--- src/rtl/response_filter.sv ---
// Tracks granted requests by ID, discards responses of flushed requests and
// delivers surviving responses, tagged with their source pipeline, through a small FWFT FIFO.
module response_filter #(
    parameter int DATA_WIDTH = 32,
    parameter int ID_WIDTH   = 4,
    parameter int FIFO_DEPTH = 4
) (
    input  logic                  clk,
    input  logic                  reset,
    input  logic                  issue_valid,
    input  logic [ID_WIDTH-1:0]   issue_id,
    input  logic                  issue_src,
    input  logic                  flush_1,
    input  logic [ID_WIDTH-1:0]   flush_id_1,
    input  logic                  flush_2,
    input  logic [ID_WIDTH-1:0]   flush_id_2,
    input  logic [DATA_WIDTH-1:0] in_data,
    input  logic [ID_WIDTH-1:0]   in_id,
    input  logic                  in_valid,
    output logic [DATA_WIDTH-1:0] out_data,
    output logic [ID_WIDTH-1:0]   out_id,
    output logic                  out_src,
    output logic                  out_valid,
    input  logic                  in_ready,
    output logic [7:0]            drop_count,
    output logic                  err_overflow,
    output logic                  err_orphan,
    output logic                  err_dup
);

    localparam int ENTRIES = 1 << ID_WIDTH;
    localparam int AW      = $clog2(FIFO_DEPTH);

    logic [ENTRIES-1:0] busy_reg,   busy_next;
    logic [ENTRIES-1:0] src_reg,    src_next;
    logic [ENTRIES-1:0] killed_reg, killed_next;

    // Per-entry update: flush kills, response retires, issue overwrites last.
    generate
        for (genvar gi = 0; gi < ENTRIES; gi++) begin : g_entry
            logic kill_1;
            logic kill_2;
            assign kill_1 = flush_1 && (flush_id_1 == ID_WIDTH'(gi)) && busy_reg[gi] && !src_reg[gi];
            assign kill_2 = flush_2 && (flush_id_2 == ID_WIDTH'(gi)) && busy_reg[gi] &&  src_reg[gi];

            always_comb begin
                busy_next[gi]   = busy_reg[gi];
                src_next[gi]    = src_reg[gi];
                killed_next[gi] = killed_reg[gi];
                if (kill_1 || kill_2) begin
                    killed_next[gi] = 1'b1;
                end
                if (in_valid && (in_id == ID_WIDTH'(gi))) begin
                    busy_next[gi] = 1'b0;
                end
                if (issue_valid && (issue_id == ID_WIDTH'(gi))) begin
                    busy_next[gi]   = 1'b1;
                    src_next[gi]    = issue_src;
                    killed_next[gi] = 1'b0;
                end
            end
        end
    endgenerate

    always_ff @(posedge clk or negedge reset) begin
        if (!reset) begin
            busy_reg   <= '0;
            src_reg    <= '0;
            killed_reg <= '0;
        end else begin
            busy_reg   <= busy_next;
            src_reg    <= src_next;
            killed_reg <= killed_next;
        end
    end

    // Response classification against the pre-update entry plus same-cycle flushes.
    logic rsp_busy;
    logic rsp_src;
    logic rsp_killed;
    logic rsp_orphan;
    logic rsp_drop;
    logic rsp_push;
    logic issue_dup;

    assign rsp_busy   = busy_reg[in_id];
    assign rsp_src    = src_reg[in_id];
    assign rsp_killed = killed_reg[in_id]
                      || (flush_1 && (flush_id_1 == in_id) && !rsp_src)
                      || (flush_2 && (flush_id_2 == in_id) &&  rsp_src);
    assign rsp_orphan = in_valid && !rsp_busy;
    assign rsp_drop   = in_valid && rsp_busy && rsp_killed;
    assign rsp_push   = in_valid && rsp_busy && !rsp_killed;
    // A request retired by a same-cycle response is not counted as a duplicate.
    assign issue_dup  = issue_valid && busy_reg[issue_id] && !(in_valid && (in_id == issue_id));

    logic [DATA_WIDTH-1:0] data_mem [FIFO_DEPTH];
    logic [ID_WIDTH-1:0]   id_mem   [FIFO_DEPTH];
    logic                  src_mem  [FIFO_DEPTH];

    logic [AW:0] wr_ptr_reg;
    logic [AW:0] rd_ptr_reg;
    logic        fifo_empty;
    logic        fifo_full;
    logic        fifo_pop;
    logic        fifo_push;
    logic        fifo_lost;

    assign fifo_empty = (wr_ptr_reg == rd_ptr_reg);
    assign fifo_full  = (wr_ptr_reg[AW-1:0] == rd_ptr_reg[AW-1:0]) && (wr_ptr_reg[AW] != rd_ptr_reg[AW]);
    assign fifo_pop   = !fifo_empty && in_ready;
    assign fifo_push  = rsp_push && (!fifo_full || fifo_pop);
    assign fifo_lost  = rsp_push && fifo_full && !fifo_pop;

    always_ff @(posedge clk) begin
        if (fifo_push) begin
            data_mem[wr_ptr_reg[AW-1:0]] <= in_data;
            id_mem[wr_ptr_reg[AW-1:0]]   <= in_id;
            src_mem[wr_ptr_reg[AW-1:0]]  <= rsp_src;
        end
    end

    always_ff @(posedge clk or negedge reset) begin
        if (!reset) begin
            wr_ptr_reg   <= '0;
            rd_ptr_reg   <= '0;
            drop_count   <= '0;
            err_overflow <= 1'b0;
            err_orphan   <= 1'b0;
            err_dup      <= 1'b0;
        end else begin
            if (fifo_push) begin
                wr_ptr_reg <= wr_ptr_reg + 1'b1;
            end
            if (fifo_pop) begin
                rd_ptr_reg <= rd_ptr_reg + 1'b1;
            end
            if (rsp_drop && (drop_count != 8'hFF)) begin
                drop_count <= drop_count + 8'd1;
            end
            if (fifo_lost) begin
                err_overflow <= 1'b1;
            end
            if (rsp_orphan) begin
                err_orphan <= 1'b1;
            end
            if (issue_dup) begin
                err_dup <= 1'b1;
            end
        end
    end

    // Head is gated so the outputs read zero whenever the FIFO is empty.
    assign out_valid = !fifo_empty;
    assign out_data  = out_valid ? data_mem[rd_ptr_reg[AW-1:0]] : '0;
    assign out_id    = out_valid ? id_mem[rd_ptr_reg[AW-1:0]]   : '0;
    assign out_src   = out_valid ? src_mem[rd_ptr_reg[AW-1:0]]  : 1'b0;

endmodule

--- config.mk ---
export PLATFORM = ihp-sg13g2
export DESIGN_NAME = response_filter
export DESIGN_NICKNAME = d
export VERILOG_FILES = /design/src/rtl/response_filter.sv
export SDC_FILE = /design/constraint.sdc
export NUM_CORES = 1
export LEC_CHECK = 0
export BUFFER_PORTS_ARGS = -buffer_cell sg13g2_buf_2
export CAP_MARGIN = 20
export CORE_UTILIZATION = 30
export DETAILED_ROUTE_END_ITERATION = 8
export HOLD_SLACK_MARGIN = 0.08
export PLACE_DENSITY_LB_ADDON = 0.05
export SKIP_LAST_GASP = 1
export SLEW_MARGIN = 10
export SYNTH_ARGS = -nofsm -noshare
export SYNTH_HDL_FRONTEND = slang
export SYNTH_SLANG_ARGS = --single-unit
export TNS_END_PERCENT = 100
--- constraint.sdc ---
create_clock -name clk -period 3.54 [get_ports clk]
set_clock_uncertainty 0.1 [all_clocks]
set_input_delay 0.531 -clock clk [delete_from_list [all_inputs] [get_ports clk]]
set_output_delay 0.531 -clock clk [all_outputs]
set_load 0.01 [all_outputs]
# Word-level counts from Yosys, hierarchy flattened

Memory sizes are Yosys's and may differ from the RTL's.
Index checks and enable logic that the tools add are counted.

Register bits after elaboration: 65
Output and inout bits: 49
RAM bits: 148
Bits of input ports: 56
Memories kept: 3

Muxes and demuxes: 77
$lt $le $gt $ge: 2
Equal/unequal tests: 67
Add/subtract/negate cells: 3
Reduce and logical (&&, ||, !) cells: 223

Memories:

| memory   | depth | bits a word | rd ports | clocked after memory_dff | write ports | RTL line | RTL |
|---|---|---|---|---|---|---|---|
| data_mem | 4     | 32          | 1        | 0                        | 1           | 97       | `logic [DATA_WIDTH-1:0] data_mem [FIFO_DEPTH];` |
| id_mem   | 4     | 4           | 1        | 0                        | 1           | 98       | `logic [ID_WIDTH-1:0] id_mem [FIFO_DEPTH];` |
| src_mem  | 4     | 1           | 1        | 0                        | 1           | 99       | `logic src_mem [FIFO_DEPTH];` |

Operators with widths:

| operator                                                   | count |
|---|---|
| logical AND 1 bit                                          | 145 |
| equality test 4 bit, second input constant                 | 32 |
| 2-to-1 mux 1 bit                                           | 71 |
| equality test 4 x 3 -> 1 bit, second input constant        | 16 |
| nonzero test 2 bit                                         | 32 |
| equality test 4 x 2 -> 1 bit, second input constant        | 8 |
| 2-to-1 mux 32 bit                                          | 1 |
| logical NOT 1 bit                                          | 23 |
| logical OR 1 bit                                           | 19 |
| binary-select mux 1 bit (select 4 bit)                     | 4 |
| equality test 4 x 1 -> 1 bit, second input constant        | 4 |
| logical NOT 4 bit                                          | 4 |
| equality test 4 bit                                        | 3 |
| less-than comparator 4 x 5 -> 1 bit, second input constant | 2 |
| adder 8 x 1 -> 8 bit, second input constant                | 1 |
| inequality test 8 bit, second input constant               | 1 |
| adder 3 x 1 -> 3 bit, second input constant                | 2 |
| 2-to-1 mux 4 bit                                           | 1 |
| equality test 3 bit                                        | 1 |
| equality test 2 bit                                        | 1 |
| inequality test 1 bit                                      | 1 |

# Logic depth before layout (Yosys ltp)

Gate-level depths: netlist of the first run.

Word-level depth: 11
Gate-level depth with buffers: 11

# Worst setup path after synthesis of the first run

Ideal clock, no wire load.

Kind: input to register
From: input port in_id[1]
To: memory data_mem[3][10]
Setup time: 0.118 ns
Data required time: 3.322 ns
Buffers on the path: 4
Arrival time: 1.861 ns
Cell stages on the path: 10
Path slack: 1.462 ns
Path through: buf_4 > mux4_1 > mux4_1 > and4_1 > nor3_2 > nand4_1 > buf_2 > buf_8 > buf_16 > mux2_1

Longest elaborated chain between the ends: 11
Elaborated cells on any way between the ends: 21

RTL lines:

| what                                       | RTL line | RTL |
|---|---|---|
| start: declaration                         | 18       | `input logic [ID_WIDTH-1:0] in_id,` |
| binary-select mux 1 bit (select 4 bit)     | 87       | `assign rsp_src = src_reg[in_id];` |
| 2-to-1 mux 1 bit (not written as such)     | 87       |  |
| logical NOT 1 bit                          | 89       | `\|\| (flush_1 && (flush_id_1 == in_id) && !rsp_src)` |
| logical AND 1 bit                          | 89       |  |
| logical OR 1 bit                           | 89       |  |
| logical OR 1 bit                           | 90       | `\|\| (flush_2 && (flush_id_2 == in_id) && rsp_src);` |
| logical NOT 1 bit                          | 93       | `assign rsp_push = in_valid && rsp_busy && !rsp_killed;` |
| logical AND 1 bit (*)                      | 93       |  |
| logical AND 1 bit (*)                      | 112      | `assign fifo_push = rsp_push && (!fifo_full \|\| fifo_pop);` |
| 2-to-1 mux 1 bit (*)                       | 116      | `if (fifo_push) begin` |
| 2-to-1 mux 1 bit (not written as such) (*) | 117      | `data_mem[wr_ptr_reg[AW-1:0]] <= in_data;` |
| end: declaration                           | 97       |  |

Every way passes the cells marked *; elsewhere a longest branch is shown, timed or not. The select of a mux whose other input is x is not followed.

# Worst setup path in the final report of the first run

From: input port in_id[1]
To: memory data_mem[2][2]

The elaborated chain is that of the path after synthesis.

==> run_results.csv, run 1 <==
group,metric,value,unit
global_route,grt_max_degree,9,
routing,finalWirelength,38700,um
routing,wl_per_cell,36.3,um
sta,rsz0062_at_grt,"no",
global_route,antenna_found_initial,0,
cts,clockBufferDepth,3,
pwr,irDropWorstVdd,3590,uV
worst_setup_path,cp_slowest_cell,"nand4_1",
layout,fillers,3874,
synthesis,syn_area_per_cell,24.5,um^2
worst_setup_path,endpoint_kind,"flop",
layout,layout_common_cells,"213 x dfrbpq_1, 165 x mux2_1, 148 x tiehi",
sta,hold_ws,0.182,ns
cts,cts_max_level,2,
cts,clk_pin_slew,0.03,ns
synthesis,yosysSeqAreaShare,0.551,
floorplanning,die_h,286,um
layout,diodes,0,
layout,final_common_cell,"dfrbpq_1",
synthesis,synth.top_cell.area_share,0.551,
floorplanning,rows,66,
pwr,leakagePower,2660,nW
routing,drtPass1Iterations,6,
job,cap_violations,0,
sta,tns,0,ns
hold_path,min_path_type,"flop to flop",
sta,hold_viol,0,
floorplanning,die-area,0.0819,mm^2
worst_setup_path,cp.depth,10,
worst_setup_path,crit_fanout,8,
synthesis,synth_cells,773,
worst_setup_path,timing.rr.end,"data_mem[2][2]",
sta,tightest_slew,0.760,ns
layout,multi_input_area,0.00771,mm^2
sta,post-route-min-period,2.90,ns
routing,drc_errors,0,
routing,vias_per_cell,6.04,
sta,fin_crit_sh,0.819,
worst_setup_path,crit_chain,"buf_2 -> buf_1 -> buf_2 -> mux4_1 -> mux4_1 -> nor3_2 -> nand4_1 -> buf_1 -> buf_2 -> mux2_1",
worst_setup_path,cp.required,3.63,ns
sta,fmax,345,MHz
place,hpwl,29100,um
layout,seq_area,0.0104,mm^2
synthesis,synth.ff_latch_count,213,
layout,nets,1124,
cts,post-cts-setup-buffers,0,
cts,clock_latency,0.31,ns
floorplanning,die_width,286,um
pwr,pwr_density_cell,434,mW/mm^2
routing,num_vias,6455,
worst_setup_path,reg2reg_setup_slack,0.99,ns
place,portBuffers,104,
layout,final_cell_area,0.0222,mm^2
routing,ant_nets,0,
layout,largest_reg_flops,128,
worst_setup_path,r2r-start,"src_reg[13]",
cts,cts_resized,0,
routing,drt_iter0_drc,161,
worst_setup_path,crit_buf_inv,5,
place,gp_congestion,0.480,
floorplanning,floorplan.initialDensity,0.303,
layout,synthToLayoutAreaGrowth,17.4,%
sta,timing.slew.headroom,0.697,
cts,tritoncts,"built",
cts,numCtsBuffers,32,
worst_setup_path,startpoint,"in_id[1]",
floorplanning,coreArea,0.0625,mm^2
worst_setup_path,startpoint_type,"input pin",
global_route,grt_pass1_vias,7489,
sta,drv_fanout,0,
synthesis,yosysWarnings,1,
floorplanning,boundaryPins,105,
cts,clock_sinks,213,
worst_setup_path,cp-endpoint,"data_mem[2][2]",
floorplanning,tap_cells,0,
cts,ctsHoldBuffers,0,
hold_path,min_path_cells,2,
cts,root_buffer,"buf_8",
outcome,status,"finished, final reports clean",
worst_setup_path,crit_type,"input pin to flop",
worst_setup_path,cp.arrival,2.99,ns
worst_setup_path,rr_worst_depth,8,
worst_setup_path,crit_family,"buffers and inverters",
global_route,grt-ovfl-total,0,
global_route,grt_usage,0.0625,
worst_setup_path,slowest_delay,0.66,ns
layout,drive_above_1_share,0.143,
synthesis,syn_area,0.0189,mm^2
sta,drv_slew,0,
global_route,grt_pass1_wl,57900,um
synthesis,synth.area.top_cells,"dfrbpq_1 55%, mux2_1 16%, mux4_1 11%",
synthesis,ys_types,30,
worst_setup_path,crit_path_frequent_cell,"buf_2",
synthesis,yosys.area.top_type,"dfrbpq_1",
sta,setup_viol,0,
place,dpl_cell_area,0.0208,mm^2
[report_power, final]
group,internal (W),switching [W]
Combinational,0.00158,0.00103
Sequential,0.00464,0.000394
Clock,0.00127,0.000732
[through the flow]
stage / power (W) / std cells / worst slack (ns) / utilization
floorplan: 0.00681 / 920 / 1.46 / -
global placement: 0.00776 / 1034 / 0.269 / 0.333
detailed placement: 0.00776 / 1034 / 0.284 / 0.333
CTS: 0.00979 / 1068 / 0.550 / 0.355
global route: 0.0102 / 1068 / 0.390 / 0.355
finish: 0.00964 / 1068 / 0.640 / 0.355
[cell families (layout without fill, tap and decap cells)]
family                    Yosys count  count (layout)  synth area share
muxes                             222             222             0.273
AOI/OAI and AO/OA                  53              53            0.0258
xor gates and xnor gates           27              27            0.0207
buffers and inverters              70             218            0.0409
and+or+nand+nor                   187             187            0.0877
DFF                               213             213             0.551
other                               1             148          0.000384
[Yosys cell counts]
cell type,number
a21o_1,2
a21oi_1,16
and2_1,39
and3_1,3
and3_2,1
and4_1,1
buf_1,35
buf_16,2
buf_2,4
buf_4,10
buf_8,8
dfrbpq_1,213
inv_1,11
mux2_1,165
mux4_1,57
nand2_1,21
nand2b_1,21
nand3_1,22
nand3b_1,2
nand4_1,14
nor2_1,35
nor2b_1,7
nor3_1,15
nor3_2,1
nor4_1,3
o21ai_1,35
or2_1,2
tiehi,1
xnor2_1,15
xor2_1,12
[worst min-delay path by stage]
| stage | start | to | slack, ns |
|---|---|---|---|
| final | killed_reg[11] | killed_reg[11] | 0.18 |
| after global routing | killed_reg[12] | killed_reg[12] | 0.20 |
| after CTS | killed_reg[6] | killed_reg[6] | 0.18 |
| after detailed placement | killed_reg[6] | killed_reg[6] | 0.18 |
| after global placement | killed_reg[10] | killed_reg[10] | 0.17 |
| after floorplan | killed_reg[14] | killed_reg[14] | 0.16 |
[worst reg2reg max path, stage by stage, from the launching register on]
cell	delay, ns
dfrbpq_1	0.21
mux4_1	0.22
mux4_1	0.28
and4_1	0.18
nor3_2	0.19
nand4_1	0.66
buf_1	0.24
buf_2	0.18
mux2_1	0.17
[layout make-up]
type,instances,area share
clock buffers,34,0.0636
inverters,11,0.00270
multi-input cells,489,0.347
flip-flops and latches,213,0.470
tie cells,148,0.0484
repair buffers,173,0.0687
[routing by layer]
layer,wire length (um),global-route usage,part of all wire,vias up
Metal3,18500,0.109,0.48,41
Metal2,20000,0.144,0.52,2952
Metal4,246,0,0.0063,0
Metal1,-,-,-,3462
Metal5,0,0,0,-
No activity file was read; power rests on OpenSTA's default activity.
==> inputs of run 2 (changes only) <==
ABC_AREA = 1   (was unset)
clock period = 2.34 ns   (was 3.54 ns; I/O delays follow)
==> run 2 against run 1 <==
Against the previous run:
- core utilization fell by 0.26 points
- critical path depth fell by 3
- clock power rose by 53%
- global-route usage rose by 1.2 points
- wire length rose by 40%
- combinational power rose by 60%
- via count rose by 58%
- hold slack got worse by 0.041 ns
- synthesized cell count rose by 82%
- count of clock-buffer cells in the layout did not move
- largest power group unchanged
- highest routed layer unchanged
==> run_results.csv, run 2 <==
group,metric,value,unit
outcome,status,"finished, final reports clean",
worst_setup_path,r2r-start,"killed_reg[3]",
worst_setup_path,cp_slowest_cell,"dfrbpq_1",
hold_path,hold_start,"in_data[0]",
cts,clock_sinks,213,
cts,numCtsBuffers,32,
place,portBuffers,104,
worst_setup_path,crit_buf_inv,4,
floorplanning,floorplan.initialDensity,0.305,
synthesis,synth_cells,1405,
synthesis,syn_area,0.0222,mm^2
routing,wl_metal3,26500,um
sta,timing.slew.headroom,0.798,
worst_setup_path,cp.arrival,1.63,ns
synthesis,yosys.area_share.simple,0.308,
global_route,grt_pass1_vias,10700,
routing,drt_iter0_drc,516,
sta,fin_crit_sh,0.890,
layout,drive_above_1_share,0.260,
synthesis,yosysSeqAreaShare,0.471,
worst_setup_path,startpoint_type,"flop",
global_route,grt_usage,0.0747,
routing,vias_per_cell,5.83,
routing,finalWirelength,54300,um
floorplanning,coreArea,0.0728,mm^2
layout,layout_common_cells,"251 x nand2_2, 213 x dfrbpq_1, 151 x nand2_1",
cts,clk_pin_slew,0.03,ns
floorplanning,boundaryPins,105,
sta,tns,0,ns
synthesis,synth_comb_area_leader,"simple AND/OR/NAND/NOR gates",
sta,drv_fanout,0,
worst_setup_path,startpoint,"rd_ptr_reg[0]",
synthesis,synth_mux_area_frac,0.000818,
worst_setup_path,crit_family,"buffers and inverters",
cts,ctsHoldBuffers,0,
synthesis,yosysWarnings,1,
pwr,leakagePower,3050,nW
synthesis,syn_area_per_cell,15.8,um^2
routing,wl_per_cell,31.0,um
cts,post-cts-setup-buffers,0,
synthesis,synth.most_common_cell,"nand2_2",
floorplanning,die_h,307,um
worst_setup_path,crit_fanout,8,
global_route,grt_max_degree,9,
job,cap_violations,0,
worst_setup_path,crit_type,"flop to primary output",
layout,largest_reg_flops,128,
worst_setup_path,crit_chain,"buf_1 -> nor2_1 -> buf_2 -> buf_1 -> a221oi_1 -> nor2_1 -> buf_2",
layout,final_cell_area,0.0257,mm^2
place,gp_congestion,0.479,
synthesis,ys_types,32,
worst_setup_path,rr_worst_depth,16,
place,hpwl,41500,um
cts,tritoncts,"built",
sta,hold_ws,0.141,ns
sta,post-route-min-period,2.08,ns
worst_setup_path,reg2reg_setup_slack,0.47,ns
layout,fillers,4850,
synthesis,synth_compound_area_frac,0.106,
sta,hold_viol,0,
synthesis,synth.area.top_cells,"dfrbpq_1 47%, nand2_2 12%, nand4_1 7.3%",
floorplanning,die_width,307,um
synthesis,synth_xor_area_frac,0.0144,
global_route,antenna_found_initial,0,
sta,drv_slew,0,
pwr,p_total,0.0146,W
sta,rsz0062_at_grt,"no",
place,dpl_cell_area,0.0243,mm^2
routing,metal2Wirelength,27200,um
routing,drtPass1Iterations,4,
cts,cts_resized,0,
global_route,grt_pass1_wl,80200,um
layout,final_common_cell,"nand2_2",
global_route,grt-ovfl-total,0,
pwr,irDropWorstVdd,17500,uV
layout,synthToLayoutAreaGrowth,15.8,%
floorplanning,die-area,0.0942,mm^2
cts,clock_latency,0.32,ns
routing,route.metal4.wl,599,um
cts,root_buffer,"buf_8",
synthesis,synth.top_cell.area_share,0.471,
worst_setup_path,cp.required,1.89,ns
sta,fmax,480,MHz
layout,seq_area,0.0104,mm^2
pwr,pwr_density_cell,570,mW/mm^2
synthesis,synth_top_flop_cell,"dfrbpq_1",
synthesis,synth.ff_latch_count,213,
routing,num_vias,10200,
sta,tightest_slew,0.506,ns
cts,cts_max_level,2,
hold_path,min_path_cells,3,
routing,drc_errors,0,
worst_setup_path,timing.rr.end,"data_mem[0][23]",
worst_setup_path,endpoint_kind,"primary output",
floorplanning,tap_cells,0,
routing,ant_nets,0,
floorplanning,rows,71,
layout,nets,1809,
layout,diodes,0,
cts,clockBufferDepth,3,
synthesis,yosys.area.top_type,"dfrbpq_1",
sta,setup_viol,0,
synthesis,synthTopCellsByCount,"251 x nand2_2, 213 x dfrbpq_1, 151 x nand2_1, 149 x nand4_1, 111 x o21ai_1",
worst_setup_path,slowest_delay,0.29,ns
hold_path,min_to,"data_mem[1][0]",
hold_path,min_path_type,"input pin to flop",
layout,multi_input_area,0.00950,mm^2
## run 2: report_power, final
group | internal (W) | switching, W | total [W]
clock | 0.00192 | 0.00113 | 0.00305
combinational | 0.00161 | 0.00256 | 0.00417
sequential | 0.00681 | 0.000609 | 0.00742
## run 2: cell type report
type,count,area share
repair buffers,274,0.101
clock buffers,34,0.0550
multi-input cells,969,0.370
flip-flops and latches,213,0.406
tie cells,148,0.0418
inverters,115,0.0252
## run 2: metal layers
metal | vias up | part of all wire | GRT usage
Metal5 | - | 0 | 0
Metal4 | 0 | 0.011 | 0
Metal3 | 88 | 0.49 | 0.133
Metal2 | 4653 | 0.50 | 0.168
Metal1 | 5471 | - | -
## run 2: kinds of logic (layout without fill, tap and decap cells)
logic type | after synthesis | after routing
XOR/XNOR | 22 | 22
multiplexers | 1 | 1
AND/OR/NAND/NOR | 716 | 716
buffers and inverters | 222 | 423
flip-flops | 213 | 213
AO/OA/AOI/OAI | 230 | 230
other | 1 | 148
## run 2: worst max path at each step
stage / endpoint / depth (start not counted) / slack, ns
2_1_floorplan: data_mem[0][0] / 17 / 0.62
3_3_place_gp: id_mem[3][0] / 15 / 0.12
3_5_place_dp: data_mem[0][23] / 18 / 0.007
4_1_cts: out_data[18] / 8 / 0.12
5_1_grt: out_data[8] / 7 / 0.03
6_report: out_data[8] / 7 / 0.26
## run 2: stage by stage
stage	util	instances	worst slack, ns
after global routing	0.353	1753	0.0335
after floorplan	-	1552	0.623
after CTS	0.353	1753	0.117
final	0.353	1753	0.258
after global placement	0.333	1717	0.122
after detailed placement	0.333	1719	0.00662
## run 2: worst reg2reg max path: stages, from the launching register on
cell,delay (ns)
dfrbpq_1,0.16
inv_1,0.07
nor2_1,0.07
a21oi_1,0.08
nand2_1,0.09
nand2_1,0.05
nand2_1,0.06
nor2_1,0.09
nand2_2,0.07
nor3_2,0.16
buf_1,0.14
buf_8,0.10
buf_8,0.08
buf_1,0.16
buf_1,0.11
nand4_1,0.09
nand2_1,0.06
==> inputs of run 3 (changes only) <==
clock period = 2.6 ns   (was 2.34 ns; I/O delays follow)
==> run 3 against run 2 <==
Against the previous run:
- wire length shrank 1.9%
- core utilization decreased by 0.34 points
- count of clock-buffer cells in the layout unchanged
- first-iteration DRC count is 18% lower
- flip-flop and latch count unchanged
- register-to-register slack improved by 0.19 ns
- power shrank 11%
- critical path type unchanged
- sequential power fell by 10%
- die area did not move
- non-clock buffer count is 1 higher
- setup slack better by 0.13 ns
- critical path depth up 1
- highest routed layer unchanged
==> run_results.csv, run 3 (synthesis results as in run 2) <==
group,metric,value,unit
sta,hold_viol,0,
cts,clock_latency,0.33,ns
cts,cts_max_level,2,
sta,drv_slew,0,
sta,drv_fanout,0,
floorplanning,coreArea,0.0728,mm^2
worst_setup_path,startpoint_type,"flop",
global_route,grt_max_degree,9,
global_route,grt_pass1_wl,81000,um
routing,wl_per_cell,30.4,um
place,dpl_cell_area,0.0240,mm^2
layout,drive_above_1_share,0.248,
hold_path,min_path_type,"input pin to flop",
layout,largest_reg_flops,128,
cts,clk_pin_slew,0.03,ns
worst_setup_path,cp_slowest_cell,"dfrbpq_1",
global_route,antenna_found_initial,0,
global_route,grt-ovfl-total,0,
worst_setup_path,slowest_delay,0.28,ns
job,cap_violations,0,
place,hpwl,41300,um
routing,drtPass1Iterations,4,
floorplanning,tap_cells,0,
routing,ant_nets,0,
worst_setup_path,crit_chain,"buf_1 -> buf_1 -> buf_1 -> o21ai_1 -> a21oi_1 -> a221oi_1 -> nor2_1 -> buf_2",
worst_setup_path,endpoint_kind,"primary output",
global_route,grt_usage,0.0747,
floorplanning,rows,71,
routing,drc_errors,0,
routing,num_vias,10200,
place,portBuffers,104,
layout,final_common_cell,"nand2_2",
floorplanning,die-area,0.0942,mm^2
worst_setup_path,crit_fanout,8,
sta,tns,0,ns
layout,synthToLayoutAreaGrowth,14.6,%
layout,nets,1810,
layout,final_util,0.349,
layout,fillers,4847,
layout,multi_input_area,0.00950,mm^2
sta,hold_ws,0.176,ns
cts,tritoncts,"built",
cts,numCtsBuffers,32,
cts,clockBufferDepth,3,
sta,post-route-min-period,2.21,ns
outcome,status,"finished, final reports clean",
floorplanning,boundaryPins,105,
routing,vias_per_cell,5.82,
layout,layoutNonFillerInstCount,1754,
cts,root_buffer,"buf_8",
pwr,pwr_density_cell,514,mW/mm^2
cts,cts_resized,0,
sta,fin_crit_sh,0.850,
place,gp_congestion,0.495,
sta,rsz0062_at_grt,"no",
layout,final_cell_area,0.0254,mm^2
layout,diodes,0,
layout,layout_common_cells,"251 x nand2_2, 213 x dfrbpq_1, 151 x nand2_1",
floorplanning,floorplan.initialDensity,0.305,
sta,tightest_slew,0.406,ns
cts,ctsHoldBuffers,0,
cts,clock_sinks,213,
pwr,irDropWorstVdd,15700,uV
floorplanning,die_h,307,um
routing,finalWirelength,53300,um
sta,fmax,453,MHz
layout,seq_area,0.0104,mm^2
routing,drt_iter0_drc,425,
worst_setup_path,cp.arrival,1.72,ns
worst_setup_path,cp.required,2.11,ns
cts,post-cts-setup-buffers,0,
sta,timing.slew.headroom,0.838,
floorplanning,die_width,307,um
pwr,leakagePower,3070,nW
place,numPlacedInstances,1720,
worst_setup_path,crit_path_frequent_cell,"buf_1",
sta,setup_viol,0,
global_route,grt_pass1_vias,11200,
worst_setup_path,crit_type,"flop to primary output",
[run 3: cell count changes in the layout (fill, tap and decap cells not counted), sizes merged]
cell,before,now
buf,308,309
[run 3: through the flow]
stage	power (W)	setup WS, ns
global route	0.0139	0.138
finish	0.0131	0.391
global placement	0.0104	0.0400
CTS	0.0132	0.288
floorplan	0.00897	0.844
detailed placement	0.0104	0.0634
[run 3: power by group]
part	switching [W]	internal (W)
clock network	0.00102	0.00172
logic	0.00224	0.00139
registers	0.000548	0.00613
[run 3: path summary, 6_finish.rpt]
kind	startpoint	endpoint	slack [ns]	cells past startpoint
min reg2reg	data_mem[1][0]	data_mem[1][0]	0.18	2
min	in_data[31]	data_mem[2][31]	0.18	3
max reg2reg	rd_ptr_reg[0]	data_mem[2][13]	0.66	9
min in group asynchronous	reset	killed_reg[6]	0.34	2
max in group asynchronous	reset	busy_reg[2]	1.69	3
max	rd_ptr_reg[0]	out_data[5]	0.39	8
[run 3: area by class of cell]
type	count	share of cell area
inverters	115	0.0254
tie cells	148	0.0422
multi-input cells	969	0.374
repair buffers	275	0.0926
clock buffers	34	0.0555
flip-flops and latches	213	0.410
[run 3: metal layers]
metal,track usage,share of wire,wire length [um]
Metal5,0,0,0
Metal4,0.000361,0.012,640
Metal3,0.135,0.49,26200
Metal2,0.165,0.50,26500
[run 3: critical path, delay by kind of cell, from the launching register on]
family | cells | cell delay [ns]
compound gates | 3 | 0.28
buf+inv | 4 | 0.75
flops | 1 | 0.28
simple gates | 1 | 0.09
